`config.mk`:
```
export PLATFORM = ihp-sg13g2
export DESIGN_NAME = param_updown_counter
export DESIGN_NICKNAME = d
export VERILOG_FILES = /design/src/rtl/param_updown_counter.sv
export SDC_FILE = /design/constraint.sdc
export NUM_CORES = 1
export LEC_CHECK = 0
export ABC_CLOCK_PERIOD_IN_PS = 2700
export BUFFER_PORTS_ARGS = -buffer_cell sg13g2_buf_2
export CAP_MARGIN = 20
export CELL_PAD_IN_SITES_DETAIL_PLACEMENT = 1
export CELL_PAD_IN_SITES_GLOBAL_PLACEMENT = 2
export CORE_AREA = 18 18 81 84
export DETAILED_ROUTE_END_ITERATION = 16
export DIE_AREA = 0 0 99 102
export PLACE_DENSITY = 0.84
export SYNTH_ARGS = -nofsm -noshare
export SYNTH_HDL_FRONTEND = slang
export SYNTH_SLANG_ARGS = --single-unit
```
`constraint.sdc`:
```
create_clock -name clk -period 2.7 [get_ports clk]
set_input_delay 0.135 -clock clk [delete_from_list [all_inputs] [get_ports clk]]
set_output_delay 0.135 -clock clk [all_outputs]
set_load 0.02 [all_outputs]
```
`src/rtl/param_updown_counter.sv`:
```
// Parameterised up/down counter with load, wrap or saturate at the end of
// range, a one-cycle end-of-range pulse and a sticky end-of-range flag.
module param_updown_counter #(
    parameter int WIDTH    = 8,
    parameter int SATURATE = 0
) (
    input  logic             clk,
    input  logic             rst_n,
    input  logic             ld,
    input  logic [WIDTH-1:0] ld_val,
    input  logic             en,
    input  logic             dir,
    input  logic             clr_err,
    output logic [WIDTH-1:0] q,
    output logic             tc,
    output logic             edge_p,
    output logic             err
);

    logic [WIDTH-1:0] q_q, q_d;
    logic             edge_q, edge_d;
    logic             err_q, err_d;

    // Incrementer chain operands. Counting down reuses the same +1 chain:
    // q-1 == ~(~q + 1), so the operand and result are inverted when dir=0.
    logic [WIDTH-1:0] chain_a;
    logic [WIDTH-1:0] chain_c;
    logic [WIDTH-1:0] chain_s;
    logic [WIDTH-1:0] step_val;
    logic             eor;

    assign chain_a    = dir ? q_q : ~q_q;
    assign chain_c[0] = 1'b1;

    // Ripple chain: each bit is a half adder fed by the carry/borrow below it.
    generate
        for (genvar gi = 0; gi < WIDTH; gi++) begin : g_chain
            assign chain_s[gi] = chain_a[gi] ^ chain_c[gi];
            if (gi < WIDTH - 1) begin : g_carry
                assign chain_c[gi+1] = chain_a[gi] & chain_c[gi];
            end
        end
    endgenerate

    assign step_val = dir ? chain_s : ~chain_s;

    // Terminal count looks only at the current value and direction.
    assign tc  = dir ? (&q_q) : ~(|q_q);
    // An end-of-range event is a count step attempted at the terminal value.
    assign eor = ~ld & en & tc;

    // Next-state selection: load beats count beats hold; saturation blocks
    // the step only on an end-of-range event.
    always_comb begin
        q_d    = q_q;
        edge_d = eor;
        err_d  = err_q;
        if (ld) begin
            q_d = ld_val;
        end else if (en) begin
            if (!(eor && (SATURATE != 0))) begin
                q_d = step_val;
            end
        end
        if (eor) begin
            err_d = 1'b1;
        end else if (clr_err) begin
            err_d = 1'b0;
        end
    end

    // State registers with immediate clear on reset.
    always_ff @(posedge clk or negedge rst_n) begin
        if (!rst_n) begin
            q_q    <= '0;
            edge_q <= 1'b0;
            err_q  <= 1'b0;
        end else begin
            q_q    <= q_d;
            edge_q <= edge_d;
            err_q  <= err_d;
        end
    end

    assign q      = q_q;
    assign edge_p = edge_q;
    assign err    = err_q;

endmodule

```
`ihp-sg13g2_excerpts/config.mk`:
```
# Excerpt of ihp-sg13g2/config.mk
# A value set with ?= is a default, which the design's own settings replace.
export DONT_USE_CELLS += \
sg13g2_lgcp_1 \
sg13g2_sighold \
sg13g2_slgcp_1 \
sg13g2_dfrbp_2
export CORE_MARGIN ?= 17.5
export PLACE_DENSITY ?= 0.65
export MIN_ROUTING_LAYER    ?= Metal2
export MAX_ROUTING_LAYER    ?= Metal5
```
`ihp-sg13g2_excerpts/tech.lef`:
```
# Excerpt of ihp-sg13g2/lef/sg13g2_tech.lef
LAYER Metal1
  TYPE ROUTING ;
  DIRECTION HORIZONTAL ;
  PITCH 0.42 ;
  WIDTH 0.16 ;
END Metal1
LAYER Metal2
  TYPE ROUTING ;
  DIRECTION VERTICAL ;
  PITCH 0.48 ;
  WIDTH 0.20 ;
END Metal2
LAYER Metal3
  TYPE ROUTING ;
  DIRECTION HORIZONTAL ;
  PITCH 0.42 ;
  WIDTH 0.20 ;
END Metal3
LAYER Metal4
  TYPE ROUTING ;
  DIRECTION VERTICAL ;
  PITCH 0.48 ;
  WIDTH 0.20 ;
END Metal4
LAYER Metal5
  TYPE ROUTING ;
  DIRECTION HORIZONTAL ;
  PITCH 0.42 ;
  WIDTH 0.20 ;
END Metal5
# Excerpt of ihp-sg13g2/lef/sg13g2_stdcell.lef
SITE CoreSite
  CLASS CORE ;
  SIZE 0.48 BY 3.78 ;
END CoreSite
```
`ihp-sg13g2_excerpts/setRC.tcl`:
```
# Excerpt of ihp-sg13g2/setRC.tcl
# Resistance in kohm and capacitance in pF, per um of wire. Final timing uses extracted values instead.
set_layer_rc -layer Metal2 -resistance 2.53519E-03 -capacitance 1.69121E-04
set_layer_rc -layer Metal3 -resistance 1.54329E-03 -capacitance 1.82832E-04
set_layer_rc -layer Metal4 -resistance 6.31424E-04 -capacitance 1.66454E-04
set_layer_rc -layer Metal5 -resistance 6.84051E-04 -capacitance 8.57431E-05
set_wire_rc -signal -resistance 2.07259E-03 -capacitance 1.73072E-04
set_wire_rc -clock -resistance 2.48603E-03 -capacitance 1.44812E-04
```
`ihp-sg13g2_excerpts/cells.lib`:
```
/* Excerpt of the cell library that the flow read, with its values unchanged. Cells: for some kinds
   of gate, the type with the most instances after synthesis (run 1). It also covers part of the
   worst setup path after layout (run 1). Some of that path's arcs have their delay table, with only
   the index points near the path's slews and loads. Where several tables fit an arc's edges, the
   slowest sets its delay; tables that set no delay on this path are left out. The other tables are
   samples, cut to their first index points. Other cells, attributes and tables are omitted. */
/* ihp-sg13g2/lib/sg13g2_stdcell_typ_1p20V_25C.lib */
library (sg13g2_stdcell_typ_1p20V_25C) {
  delay_model : table_lookup;
  capacitive_load_unit (1,pf);
  leakage_power_unit : "1pW";
  time_unit : "1ns";
  voltage_unit : "1V";
  input_threshold_pct_fall : 50;
  input_threshold_pct_rise : 50;
  nom_temperature : 25;
  nom_voltage : 1.2;
  output_threshold_pct_fall : 50;
  output_threshold_pct_rise : 50;
  slew_lower_threshold_pct_fall : 20;
  slew_lower_threshold_pct_rise : 20;
  slew_upper_threshold_pct_fall : 80;
  slew_upper_threshold_pct_rise : 80;
  operating_conditions (sg13g2_stdcell_typ_1p20V_25C) {
    process : 1;
    temperature : 25;
    voltage : 1.2;
  }
  power_lut_template (POWER_7x7ds1) {
    variable_1 : input_transition_time;
    variable_2 : total_output_net_capacitance;
  }
  lu_table_template (TIMING_DELAY_7x7ds1) {
    variable_1 : input_net_transition;
    variable_2 : total_output_net_capacitance;
  }
  power_lut_template (passive_POWER_7x1ds1) {
    variable_1 : input_transition_time;
  }
  cell (sg13g2_a22oi_1) {
    area : 10.8486;
    pin (Y) {
      direction : "output";
      function : "!((A1*A2)+(B1*B2))";
      timing () {
        related_pin : "B1";
        timing_sense : negative_unate;
        timing_type : combinational;
        when : "(A1 * !A2)";
        cell_fall (TIMING_DELAY_7x7ds1) {
          index_1 ("0.0186, 0.0966");
          index_2 ("0.001, 0.0234, 0.039");
          values ( \
            "0.0392895, 0.132523, 0.196442", \
            "0.0650739, 0.169775, 0.234439" \
          );
        }
      }
    }
    pin (A1) {
      direction : "input";
      capacitance : 0.00310361;
    }
    pin (A2) {
      direction : "input";
      capacitance : 0.00309569;
    }
    pin (B1) {
      direction : "input";
      capacitance : 0.00303787;
    }
    pin (B2) {
      direction : "input";
      capacitance : 0.00301539;
    }
  }
  cell (sg13g2_buf_2) {
    area : 9.072;
    pin (X) {
      direction : "output";
      function : "A";
      timing () {
        related_pin : "A";
        timing_sense : positive_unate;
        timing_type : combinational;
        cell_rise (TIMING_DELAY_7x7ds1) {
          index_1 ("0.0186, 0.0966, 0.174");
          index_2 ("0.001, 0.0468, 0.078");
          values ( \
            "0.0560683, 0.126202, 0.169967", \
            "0.0935084, 0.164723, 0.20844", \
            "0.117733, 0.190429, 0.234213" \
          );
        }
      }
    }
    pin (A) {
      direction : "input";
      capacitance : 0.00261926;
    }
  }
  cell (sg13g2_dfrbpq_1) {
    area : 48.9888;
    cell_leakage_power : 510.516;
    pin (Q) {
      direction : "output";
      function : "IQ";
      timing () {
        related_pin : "CLK";
        timing_sense : non_unate;
        timing_type : rising_edge;
        cell_fall (TIMING_DELAY_7x7ds1) {
          index_1 ("0.0186, 0.0966, 0.174");
          index_2 ("0.001, 0.0234, 0.039, 0.0648");
          values ( \
            "0.154285, 0.209118, 0.243731, 0.300859", \
            "0.191894, 0.246853, 0.281603, 0.338701", \
            "0.217177, 0.272107, 0.306819, 0.363899" \
          );
        }
      }
    }
    pin (CLK) {
      direction : "input";
      capacitance : 0.00276968;
      internal_power () {
        rise_power (passive_POWER_7x1ds1) {
          index_1 ("0.0186, 0.0966");
          values ( \
            "0.0110468, 0.0106605" \
          );
        }
      }
    }
    pin (D) {
      direction : "input";
      capacitance : 0.00141962;
    }
    pin (RESET_B) {
      direction : "input";
      capacitance : 0.00508666;
    }
    ff (IQ,IQN) {
      clear : "RESET_B'";
      clocked_on : "CLK";
      next_state : "D";
    }
  }
  cell (sg13g2_inv_1) {
    area : 5.4432;
    pin (Y) {
      direction : "output";
      function : "!(A)";
      timing () {
        related_pin : "A";
        timing_sense : negative_unate;
        timing_type : combinational;
        cell_rise (TIMING_DELAY_7x7ds1) {
          index_1 ("0.0966, 0.174");
          index_2 ("0.001, 0.0234, 0.039");
          values ( \
            "0.0398334, 0.127379, 0.172342", \
            "0.0494593, 0.16103, 0.211237" \
          );
        }
      }
    }
    pin (A) {
      direction : "input";
      capacitance : 0.00286745;
    }
  }
  cell (sg13g2_nand2_1) {
    area : 7.2576;
    cell_leakage_power : 81.2456;
    pin (Y) {
      direction : "output";
      function : "!(A*B)";
      internal_power () {
        related_pin : "B";
        rise_power (POWER_7x7ds1) {
          index_1 ("0.0186, 0.0966, 0.174");
          index_2 ("0.001, 0.0234, 0.039");
          values ( \
            "0.00191815, 0.00206323, 0.00203896", \
            "0.00176814, 0.00192937, 0.00193448", \
            "0.00188254, 0.00186873, 0.00190522" \
          );
        }
      }
    }
    pin (A) {
      direction : "input";
      capacitance : 0.00288593;
    }
    pin (B) {
      direction : "input";
      capacitance : 0.00297812;
    }
  }
  cell (sg13g2_nor2b_1) {
    area : 9.072;
    cell_leakage_power : 130.258;
    pin (Y) {
      direction : "output";
      function : "!(A+!B_N)";
      timing () {
        related_pin : "B_N";
        timing_sense : positive_unate;
        timing_type : combinational;
        cell_rise (TIMING_DELAY_7x7ds1) {
          index_1 ("0.0966, 0.174");
          index_2 ("0.001, 0.0234");
          values ( \
            "0.105429, 0.236985", \
            "0.126989, 0.258726" \
          );
        }
      }
    }
    pin (A) {
      direction : "input";
      capacitance : 0.00292348;
    }
    pin (B_N) {
      direction : "input";
      capacitance : 0.00226593;
    }
  }
  cell (sg13g2_nor4_2) {
    area : 21.7728;
    pin (Y) {
      direction : "output";
      function : "!(A+B+C+D)";
      timing () {
        related_pin : "A";
        timing_sense : negative_unate;
        timing_type : combinational;
        cell_rise (TIMING_DELAY_7x7ds1) {
          index_1 ("0.0966, 0.174");
          index_2 ("0.001, 0.0468, 0.078");
          values ( \
            "0.13666, 0.41212, 0.597162", \
            "0.153314, 0.431654, 0.616906" \
          );
        }
      }
    }
    pin (A) {
      direction : "input";
      capacitance : 0.00575888;
    }
    pin (B) {
      direction : "input";
      capacitance : 0.00571716;
    }
    pin (C) {
      direction : "input";
      capacitance : 0.00567206;
    }
    pin (D) {
      direction : "input";
      capacitance : 0.00553397;
    }
  }
  cell (sg13g2_o21ai_1) {
    area : 9.072;
    cell_leakage_power : 126.64;
    pin (Y) {
      direction : "output";
      function : "!((A1+A2)*B1)";
    }
    pin (A1) {
      direction : "input";
      capacitance : 0.00337155;
    }
    pin (A2) {
      direction : "input";
      capacitance : 0.0033406;
    }
    pin (B1) {
      direction : "input";
      capacitance : 0.00320963;
    }
  }
  cell (sg13g2_xnor2_1) {
    area : 14.5152;
    cell_leakage_power : 194.767;
    pin (Y) {
      direction : "output";
      function : "!(A^B)";
    }
    pin (A) {
      direction : "input";
      capacitance : 0.00562179;
    }
    pin (B) {
      direction : "input";
      capacitance : 0.00508831;
    }
  }
}
```
**Yosys cells after proc, flatten, opt, wreduce, memory -nomap -nowiden**

Cells that the tools add are included.

- Register bits after elaboration: 10
- Bits of input ports: 14
- Logic and storage cells: 34

- Multiplexer cells: 7
- Bitwise logic cells: 20
- Reductions and logical operators: 4

Operator list:

| operator | count |
|---|---|
| $mux W8 | 4 |
| $not A8 Y8 | 2 |
| $and A1 B1 Y1 | 8 |
| $reduce_and A8 Y1 | 1 |
| $reduce_or A8 Y1 | 1 |
| $xor A1 B1 Y1 | 7 |
| $reduce_bool A2 Y1 | 2 |
| $mux W1 | 3 |
| $not A1 Y1 | 3 |

**Depth between registers and ports, before layout**

Gate-level depths: netlist (run 1).

- Depth in word-level cells: 13
- Mapped depth: 5
- Gate-level depth less buffers: 4

**Worst setup path after synthesis (run 1)**

OpenSTA, ideal clock, no wires.

- Path kind: flip-flop to flip-flop
- From: register q_q[0] (netlist: q[0])
- To: register q_q[5] (netlist: q[5])
- Library setup time: 0.120 ns
- Data arrival time: 0.893 ns
- Data required time: 2.580 ns
- Slack: 1.687 ns
- Stages on the path, launching flop included: 5
- Path through: dfrbpq_1 and4_2 a22oi_1 or4_1 nand3_1

- Word-level cells in the longest chain between the ends: 11

Ends and longest elaborated chain:

| what | RTL line | source |
|---|---|---|
| start: declaration | 20 | `logic [WIDTH-1:0] q_q, q_d;` |
| start signal: assignment | 79 | `q_q <= q_d;` |
| $not A8 Y8 | 32 | `assign chain_a = dir ? q_q : ~q_q;` |
| $mux W8 (*) | 32 |  |
| $and A1 B1 Y1 (*) (4 in series) | 40 | `assign chain_c[gi+1] = chain_a[gi] & chain_c[gi];` |
| $xor A1 B1 Y1 (*) | 38 | `assign chain_s[gi] = chain_a[gi] ^ chain_c[gi];` |
| $not A8 Y8 | 45 | `assign step_val = dir ? chain_s : ~chain_s;` |
| $mux W8 (*) | 45 |  |
| $mux W8 (*) | 60 | `end else if (en) begin` |
| $mux W8 (*) | 58 | `if (ld) begin` |

Every way passes the cells marked *; elsewhere a longest branch is shown, timed or not. The select of a mux whose other input is x is not followed.
A chain may end at the register's enable or synchronous reset.

**Final worst setup path (run 1)**

- From: register q_q[0] (netlist: q[0])
- To: output tc

- Word-level cells in the longest chain between the ends: 3
- Elaborated cells between the ends (all ways): 4

Ends and longest elaborated chain:

| what | RTL line | source |
|---|---|---|
| $reduce_or A8 Y1 | 48 | `assign tc = dir ? (&q_q) : ~(\|q_q);` |
| $not A1 Y1 | 48 |  |
| $mux W1 (*) | 48 |  |
| end: declaration | 15 | `output logic tc,` |

Every way passes the cells marked *; elsewhere a longest branch is shown, timed or not.

**The excerpt's cells in the synthesized netlist (run 1)**

Instances and area:

| library cell | count | total area (um2) |
|---|---|---|
| dfrbpq_1 | 10 | 489.9 |
| nand2_1 | 9 | 65.3 |
| o21ai_1 | 6 | 54.4 |
| nor2b_1 | 5 | 45.4 |
| xnor2_1 | 4 | 58.1 |
| a22oi_1 | 3 | 32.5 |
| nor4_2 | 1 | 21.8 |
| inv_1 | 1 | 5.4 |
| types not in the excerpt (19) | 34 | 415.5 |
| all cells | 73 | 1,188.3 |

**Worst setup path after layout (run 1), arc by arc**

Loads are pin plus wire capacitance. Wire resistance can move a delay away from a plain table lookup.

- Path kind: flip-flop to output port
- Launch clock arrival: 0.1575 ns

Arcs:

| library cell | timing arc | transitions | input wire delay (ns) | input slew (ns) | load capacitance (pF) | arc delay (ns) |
|---|---|---|---|---|---|---|
| dfrbpq_1 | CLK->Q | rise->fall | 0.0000 | 0.0553 | 0.0356 | 0.2538 |
| nor4_2 | A->Y | fall->rise | 0.0002 | 0.1144 | 0.0127 | 0.2109 |
| nor2b_1 | B_N->Y | rise->rise | 0.0001 | 0.1666 | 0.0039 | 0.1420 |
| a22oi_1 | B1->Y | rise->fall | 0.0000 | 0.0618 | 0.0134 | 0.1084 |
| inv_1 | A->Y | fall->rise | 0.0002 | 0.1142 | 0.0041 | 0.0548 |
| buf_2 | A->X | rise->rise | 0.0000 | 0.0422 | 0.0232 | 0.1014 |

- Data arrival time: 1.0298 ns
- Data required time: 2.5650 ns
- Slack: 1.5352 ns

==> metrics.cfg, run 1 <==
[clock_network]
htreeDepth=1
clk_pin_slew_ps=60
clkSinkCount=10
cts_setup_buffers=0
cts_tree=done
hold_buffers=0
cts-resized-gates=0
cts-root-buf=buf_2
cts_buffers=3
clock_path_buffers=2
insertion_delay_ps=160

[logic_synthesis]
netlist.top_cell.by_area=dfrbpq_1
synth_cells=73
synth_top_area_share_pct=41.2
synth_warnings=1
synth_common_cells=dfrbpq_1 (10), nand2_1 (9), o21ai_1 (6), nor2b_1 (5)
synth.distinct_cells=27
yosysMostFrequentCell=dfrbpq_1
syn-num-nets=87
synthTopCellsByArea=dfrbpq_1 (41%), nand2_1 (5.5%), xnor2_1 (4.9%), o21ai_1 (4.6%), buf_16 (3.8%)
syn_area_mm2=0.00119
ys_seq_area_share_pct=41.2
syn-mean-instance-area_um2=16.3
yosys_most_used_dff=dfrbpq_1
ys_ff_latch=10

[route]
routed_wl_mm=2.38
ant_nets=0
drt-wirelength-per-cell_um=23.1
viasPerCell=5.81
route.detailed.drc=0
initialDrtViolationCount=16
num_vias=598
drt-pass1-iter-count=2

[critical_path]
path_class=reg -> out
cp_max_fo=7
reg2reg_from=q[0]
r2r-end=q[5]
crit_start=q[0]
critPathCapture=tc
worstSetupStartpointType=register
cp-end-kind=primary output
r2r_cells=4
r2r_slack_ps=1610
worstPathArrival_ps=1030
worst_ep_required_time_ps=2570

[power]
power.leakage_nw=157
pwr-share-clk_pct=14.0
swShare_pct=23.6
p_int_mw=0.284
switching_power_mw=0.0878
pwr-share-comb_pct=22.4
vdd_ir_drop_max_uv=1790
pwr_density_cell_mw_per_mm2=263
p_seq_share_pct=63.6

[finish]
num_antenna_cells=0
final_layout_size_suffix_gt1_share_pct=30.1
design_area_mm2=0.00142
fin_cells=103
nets=119
final.fill_count=303
multiInputGateArea_um2=633
area_growth_pct=19.2
fin_util_pct=35.3
seq_area_um2=490

[global_route]
grt_usage_pct=3.50
grt_pass1_vias=639
grt-ovfl-total=0
grt_max_degree=9
antenna_found_initial=0
grt_pass1_wl_mm=3.87

[placement]
dp_hpwl_mm=1.94
placed_cell_area_mm2=0.00139
port_buffers=24
dp_cells=100
gp_congestion=0.471

[sta]
setup_viol=0
fin_hold_ws_ps=136
grt_setup_unrepaired=false
drv_fanout=0
fin_tns_setup_ps=0
fin_skew_ps=0.792
hold_viol=0
period_share_pct=43.1
tightest_slew_ps=306
max_slew_margin_pct=87.8
maxSlewViolCount=0
period_minus_slack_ps=1160
timing.fmax_mhz=859

[floorplan]
io_pins=25
start_util_pct=29.6
dieArea_mm2=0.0101
core-area_mm2=0.00401
die_w_um=99
tapCellCount=0
die_h_um=102
fp-row-count=17

[min_path]
hp-class=in -> reg

[run_status]
status=finished clean

[run]
maxCapViolCount=0

[placed cells by master (no fill, tap or decap), types with 3 or more instances in the layout]
cell	count
xnor2_1	4
nand2b_1	4
nand3_1	4
buf_1	6
o21ai_1	6
nand4_1	3
buf_2	27
nor2b_1	5
nand2_1	9
xor2_1	3
dfrbpq_1	10
a22oi_1	3
[routing by layer]
layer | up-vias | routed length (um) | GRT usage (%) | share of wire [%]
Metal1 | 329 | - | - | -
Metal2 | 269 | 1420 | 9.40 | 60
Metal3 | 0 | 955 | 5.05 | 40
Metal4 | 0 | 0 | 0 | 0
Metal5 | - | 0 | 0 | 0
[worst min-delay path by stage]
stage	to	cells after the start	slack [ps]	startpoint
floorplan	edge_p	0	230	rst_n
global placement	err	2	280	err
detailed placement	err	2	290	err
CTS	q[3]	3	130	ld_val[3]
global route	q[0]	3	130	ld_val[0]
finish	q[3]	3	140	ld_val[3]
[cells by family (layout without fill, tap and decap cells)]
group                     after synthesis  after routing  synth area share, %
DFF                                    10             10                 41.2
and+or+nand+nor                        39             39                 32.8
buffers and inverters                   4             34                 5.50
AOI/OAI and AO/OA                      11             11                 8.85
muxes                                   2              2                 3.05
xor gates and xnor gates                7              7                 8.55
[worst max-delay path: stages, from the launching register on]
cell and delay (ps):
dfrbpq_1 250, nor4_2 210, nor2b_1 140, a22oi_1 110
inv_1 50, buf_2 100
[power by group through the flow]
stage / clock network [mW] / logic (mW) / registers (mW)
6_report: 0.0520 / 0.0833 / 0.237
5_1_grt: 0.0619 / 0.0927 / 0.239
4_1_cts: 0.0549 / 0.0851 / 0.237
3_5_place_dp: 0 / 0.0847 / 0.240
3_3_place_gp: 0 / 0.0837 / 0.239
2_1_floorplan: 0 / 0.0429 / 0.249
[sequential cells by signal, indices dropped and copies added, names as in the netlist]
signal  flops
q           8
edge_p      1
err         1
[metrics by stage]
stage          setup WS (ps)  power [mW]
2_1_floorplan           1690       0.292
3_3_place_gp            1550       0.322
3_5_place_dp            1500       0.324
4_1_cts                 1530       0.377
5_1_grt                 1430       0.394
6_report                1540       0.372
[final cells by class]
| class | instances | area share, % |
|---|---|---|
| multi-input cells | 59 | 44.7 |
| inverters | 1 | 0.384 |
| clock buffers | 3 | 1.92 |
| repair buffers | 30 | 18.4 |
| flip-flops and latches | 10 | 34.6 |
Note: power is estimated with default switching activity, not from simulation.
==> run 2: changes to the inputs <==
Settings changed: ABC_CLOCK_PERIOD_IN_PS 2700 to 1050, CORE_AREA 18 18 81 84 to unset, CORE_UTILIZATION set to 28, DIE_AREA 0 0 99 102 to unset, PLACE_DENSITY 0.84 to 0.82.
Clock period 2.7 ns to 1.05 ns, I/O delays scaled along.
==> metrics.cfg, run 2 (synthesis gave the netlist of run 1 again) <==
[sta]
period_minus_slack_ps=969
drv_fanout=0  ; unchanged
max_slew_margin_pct=92.2  ; +4.4 points
fin_tns_setup_ps=0  ; unchanged
maxSlewViolCount=0  ; unchanged
hold_viol=0  ; unchanged
setup_viol=0  ; unchanged
timing.fmax_mhz=1030
tightest_slew_ps=194  ; -111 ps
fin_skew_ps=2.48  ; +1.69 ps
period_share_pct=92.3

[floorplan]
die_h_um=100  ; -1.8%
dieArea_mm2=0.0100  ; -0.67%
tapCellCount=0  ; unchanged
fp-row-count=16  ; -1
die_w_um=100  ; +1.2%
start_util_pct=30.3  ; +0.69 points
core-area_mm2=0.00392  ; -2.3%
io_pins=25  ; unchanged

[finish]
area_growth_pct=25.2
largest_reg_flops=8  ; unchanged
mostFrequentLayoutCell=buf_2
nets=127  ; +6.7%
final_layout_size_suffix_gt1_share_pct=33.3  ; +3.2 points
design_area_mm2=0.00149  ; +5.0%
num_antenna_cells=0  ; unchanged
final_cell_mix=buf_2 (30), buf_1 (11), nand2_1 (9)

[global_route]
grt_pass1_vias=648  ; +1.4%
grt_usage_pct=3.75  ; +0.24 points
grt_max_degree=9  ; unchanged
grt-ovfl-total=0  ; unchanged
grt_pass1_wl_mm=4.15  ; +7.3%
antenna_found_initial=0  ; unchanged

[clock_network]
clk_pin_slew_ps=60  ; about the same
cts-root-buf=buf_2
cts_buffers=3  ; unchanged
clock_path_buffers=2  ; unchanged
cts_tree=done
clkSinkCount=10  ; unchanged
insertion_delay_ps=160  ; about the same
htreeDepth=1  ; unchanged

[critical_path]
worst_ep_required_time_ps=1090  ; -1480 ps
reg2reg_from=q[2]
worstSetupStartpointType=register
worstPathArrival_ps=1010  ; -20 ps
cp-end-kind=register
r2r-end=q[5]
path_class=reg -> reg
cp_max_fo=4  ; -3
r2r_cells=5  ; +1
r2r_slack_ps=80  ; -1530 ps

[route]
drt-wirelength-per-cell_um=24.2  ; +5.0%
initialDrtViolationCount=22  ; +6
route.detailed.drc=0  ; unchanged
num_vias=617  ; +3.2%
ant_nets=0  ; unchanged
wl_metal2_mm=1.62  ; +14%
dr_wl_metal3_mm=1.06  ; +11%
drt-pass1-iter-count=4  ; +2
routed_wl_mm=2.69  ; +13%
dr_wl_metal4_um=7  ; +7 um
viasPerCell=5.56  ; -4.3%

[run]
maxCapViolCount=0  ; unchanged

[placement]
port_buffers=24  ; unchanged
gp_congestion=0.451  ; -4.1%
dp_hpwl_mm=2.16  ; +11%
placed_cell_area_mm2=0.00141  ; +1.6%

[power]
vdd_ir_drop_max_uv=5770  ; +220%
pwr_density_cell_mw_per_mm2=656  ; +150%
power.leakage_nw=146  ; -6.8%

[run_status]
status=finished clean

[min_path]
hp-class=in -> reg
hold_path_startpoint=ld_val[4]
min_path_cells=3  ; unchanged
hold-path-endpoint=q[4]

-- run 2: cell count changes in the layout (fill, tap and decap cells not counted), sizes merged --
| cell | change |
|---|---|
| buf | +8 |
-- run 2: power breakdown --
group / switching, mW / internal [mW]
clock: 0.0765 / 0.0569
sequential: 0.0383 / 0.568
combinational: 0.119 / 0.117
total: 0.234 / 0.743
-- run 2: metal layers --
layer | vias to the layer above | global-route usage, % | part of all wire, %
Metal5 | - | 0 | 0
Metal1 | 345 | - | -
Metal2 | 270 | 10.5 | 60
Metal3 | 2 | 5.20 | 40
Metal4 | 0 | 0 | 0.26
-- run 2: worst max-delay path by stage --
stage	from	end	slack, ps
floorplan	q[0]	q[5]	40
global placement	q[2]	q[5]	70
detailed placement	q[2]	q[5]	9
CTS	q[2]	tc	30
global route	q[0]	tc	-20
finish	q[2]	q[5]	80
-- run 2: critical path, stage by stage, from the launching register on --
cell	delay, ps
dfrbpq_2	220
and4_2	210
a22oi_1	80
buf_2	120
or4_1	190
nand3_1	40
-- run 2: cell type report --
type                            instances  area (um2)
Fill cell                             295        2430
Inverter                                1        5.44
Clock buffer                            3        27.2
Multi-Input combinational cell         59         637
Timing Repair Buffer                   38         325
Sequential cell                        10         494
-- run 2: through the flow --
stage                     total power [mW]  util (%)  std cells  setup slack, ps  hold WS (ps)
final                                0.977      38.0        111             81.3          51.8
after global routing                  1.03      38.0        111            -16.5          47.6
after CTS                            0.975      37.2        108             34.8          53.5
after detailed placement             0.845      36.0        103             8.69           221
after global placement               0.837      36.0        103             65.7           223
after floorplan                      0.750         -         73             36.6           150
-- run 2: timing repair --
item	4_1_cts	5_1_grt
endpoints found under the setup margin	1	4
pin swaps	1	3
setup buffers	2	3
hold buffers	0	0
resized for setup	0	3
==> run 3: changes to the inputs <==
Settings changed: ABC_CLOCK_PERIOD_IN_PS 1050 to 850, CORE_MARGIN set to 20, CORE_UTILIZATION 28 to 29, CTS_BUF_LIST set to sg13g2_buf_4, PLACE_DENSITY 0.82 to 0.84.
Clock period 1.05 ns to 0.85 ns, I/O delays scaled along.
==> metrics.cfg, run 3 (synthesis gave the netlist of run 1 again) <==
[route]
wl_metal2_mm=1.98  ; +22%
dr_wl_metal4_um=69  ; +890%
initialDrtViolationCount=32  ; +45%
routed_wl_mm=3.12  ; +16%
drt-wirelength-per-cell_um=25.2  ; +4.0%
dr.max_layer_used=Metal4
drt-pass1-iter-count=4  ; unchanged
ant_nets=0  ; unchanged
route.detailed.drc=0  ; unchanged
num_vias=717  ; +16%
dr_wl_metal3_mm=1.08  ; +1.1%
viasPerCell=5.78  ; +4.0%

[sta]
setup_viol=10  ; +10
timing.fmax_mhz=1010  ; -2.0%
period_minus_slack_ps=988  ; +19.6 ps
period_share_pct=116  ; +24 points
fin_skew_ps=3.71  ; +1.23 ps
drv_fanout=0  ; unchanged
tightest_slew_ps=151  ; -43.1 ps
maxSlewViolCount=0  ; unchanged
max_slew_margin_pct=94.0  ; +1.7 points
fin_tns_setup_ps=-925  ; -925 ps
setup_ws_ps=-138  ; -220 ps
hold_viol=0  ; unchanged
grt_setup_unrepaired=true

[finish]
fin_cells=124  ; +12%
mostFrequentLayoutCell=buf_2
largest_reg_flops=8  ; unchanged
num_antenna_cells=0  ; unchanged
final_cell_mix=buf_2 (29), buf_1 (19), nand2_1 (8)
area_growth_pct=37.7
final.fill_count=295  ; unchanged
design_area_mm2=0.00164  ; +10%
final_layout_size_suffix_gt1_share_pct=35.5  ; +2.2 points
nets=139  ; +9.4%

[min_path]
min_path_cells=3  ; unchanged
hp-class=in -> reg
hold_path_startpoint=ld_val[3]
hold-path-endpoint=q[3]

[placement]
placed_cell_area_mm2=0.00148  ; +4.6%
gp_congestion=0.488  ; +8.2%
pre_cts_slack_ps=-102  ; -111 ps
port_buffers=24  ; unchanged
dp_cells=111  ; +7.8%
dp_hpwl_mm=2.33  ; +7.9%

[power]
p_int_mw=1.01  ; +37%
switching_power_mw=0.324  ; +38%
p_seq_share_pct=56.5  ; -5.6 points
swShare_pct=24.2  ; +0.24 points
pwr-share-comb_pct=25.7  ; +1.5 points
vdd_ir_drop_max_uv=4000  ; -31%
power.leakage_nw=133  ; -9.3%
pwr_density_cell_mw_per_mm2=818  ; +25%
pwr-share-clk_pct=17.9  ; +4.2 points

[clock_network]
htreeDepth=1  ; unchanged
clock_path_buffers=2  ; unchanged
insertion_delay_ps=170  ; about the same
cts_buffers=3  ; unchanged
cts-root-buf=buf_4
cts_tree=done
clkSinkCount=10  ; unchanged
hold_buffers=0  ; unchanged
clk_pin_slew_ps=40  ; -20 ps

[critical_path]
cp_max_fo=3  ; -1
worstPathArrival_ps=1030  ; +20 ps
worst_ep_required_time_ps=890  ; -200 ps
cp-end-kind=register
worstSetupStartpointType=register
path_class=reg -> reg
crit_start=q[2]
r2r_slack_ps=-140  ; -220 ps
reg2reg_from=q[2]
r2r_cells=6  ; +1
r2r-end=q[3]

[global_route]
grt_pass1_wl_mm=4.85  ; +17%
antenna_found_initial=0  ; unchanged
grt_usage_pct=4.10  ; +0.35 points
grt_max_degree=9  ; unchanged
grt_pass1_vias=748  ; +15%
grt-ovfl-total=0  ; unchanged

[floorplan]
tapCellCount=0  ; unchanged
dieArea_mm2=0.0108  ; +7.9%
die_w_um=104  ; +3.9%
io_pins=25  ; unchanged
fp-row-count=16  ; unchanged
start_util_pct=30.8  ; +0.46 points
die_h_um=104  ; +3.9%
core-area_mm2=0.00386  ; -1.5%

[run_status]
violations=negative setup slack
status=complete, but fails checks

[run]
maxCapViolCount=0  ; unchanged

run 3: changes by cell type in the layout (fill, tap and decap cells not counted), sizes merged:
cell,delta
buf,+12
inv,+1
run 3: what timing repair did:
action | 4_1_cts | 5_1_grt
endpoints found under the hold margin | 0 | 0
setup buffers | 7 | 2
pin swaps | 5 | 6
gates resized for setup | 2 | 7
endpoints found under the setup margin | 10 | 10
run 3: routing by layer:
metal | GRT usage, % | vias to the layer above
Metal1 | - | 370
Metal4 | 0 | 0
Metal3 | 4.98 | 20
Metal2 | 12.5 | 327
Metal5 | 0 | -
run 3: metrics by stage:
| stage | util [%] | hold WS, ps | total power, mW |
|---|---|---|---|
| global placement | 38.3 | 210 | 1.06 |
| finish | 42.4 | 41.0 | 1.34 |
| CTS | 41.2 | 39.7 | 1.32 |
| detailed placement | 38.3 | 214 | 1.07 |
| global route | 42.4 | 41.8 | 1.41 |
| floorplan | - | 140 | 0.934 |
run 3: how the worst max path moves through the flow:
stage                       to  cells past startpoint
after floorplan           q[5]                      4
after global placement    q[4]                      4
after detailed placement  q[4]                      4
after CTS                   tc                      6
after global routing        tc                      6
final                     q[3]                      6
run 3: area by class of cell:
cell class | instances | area [um2] | area share, %
clock inverters | 1 | 5.44 | 0.333
repair buffers | 50 | 439 | 26.8
inverters | 1 | 5.44 | 0.333
multi-input cells | 59 | 648 | 39.6
flip-flops and latches | 10 | 495 | 30.3
clock buffers | 3 | 43.5 | 2.66
run 3: critical path: stages (launching register included):
cell      delay, ps
dfrbpq_2        200
and4_2          190
buf_2            90
buf_1            70
o21ai_1          90
xor2_1          140
o21ai_1         100
run 3: power by group through the flow:
stage	logic, mW	clock network (mW)	registers [mW]
detailed placement	0.308	0	0.760
floorplan	0.137	0	0.797
CTS	0.321	0.248	0.753
global route	0.376	0.266	0.764
global placement	0.301	0	0.755
finish	0.344	0.239	0.756
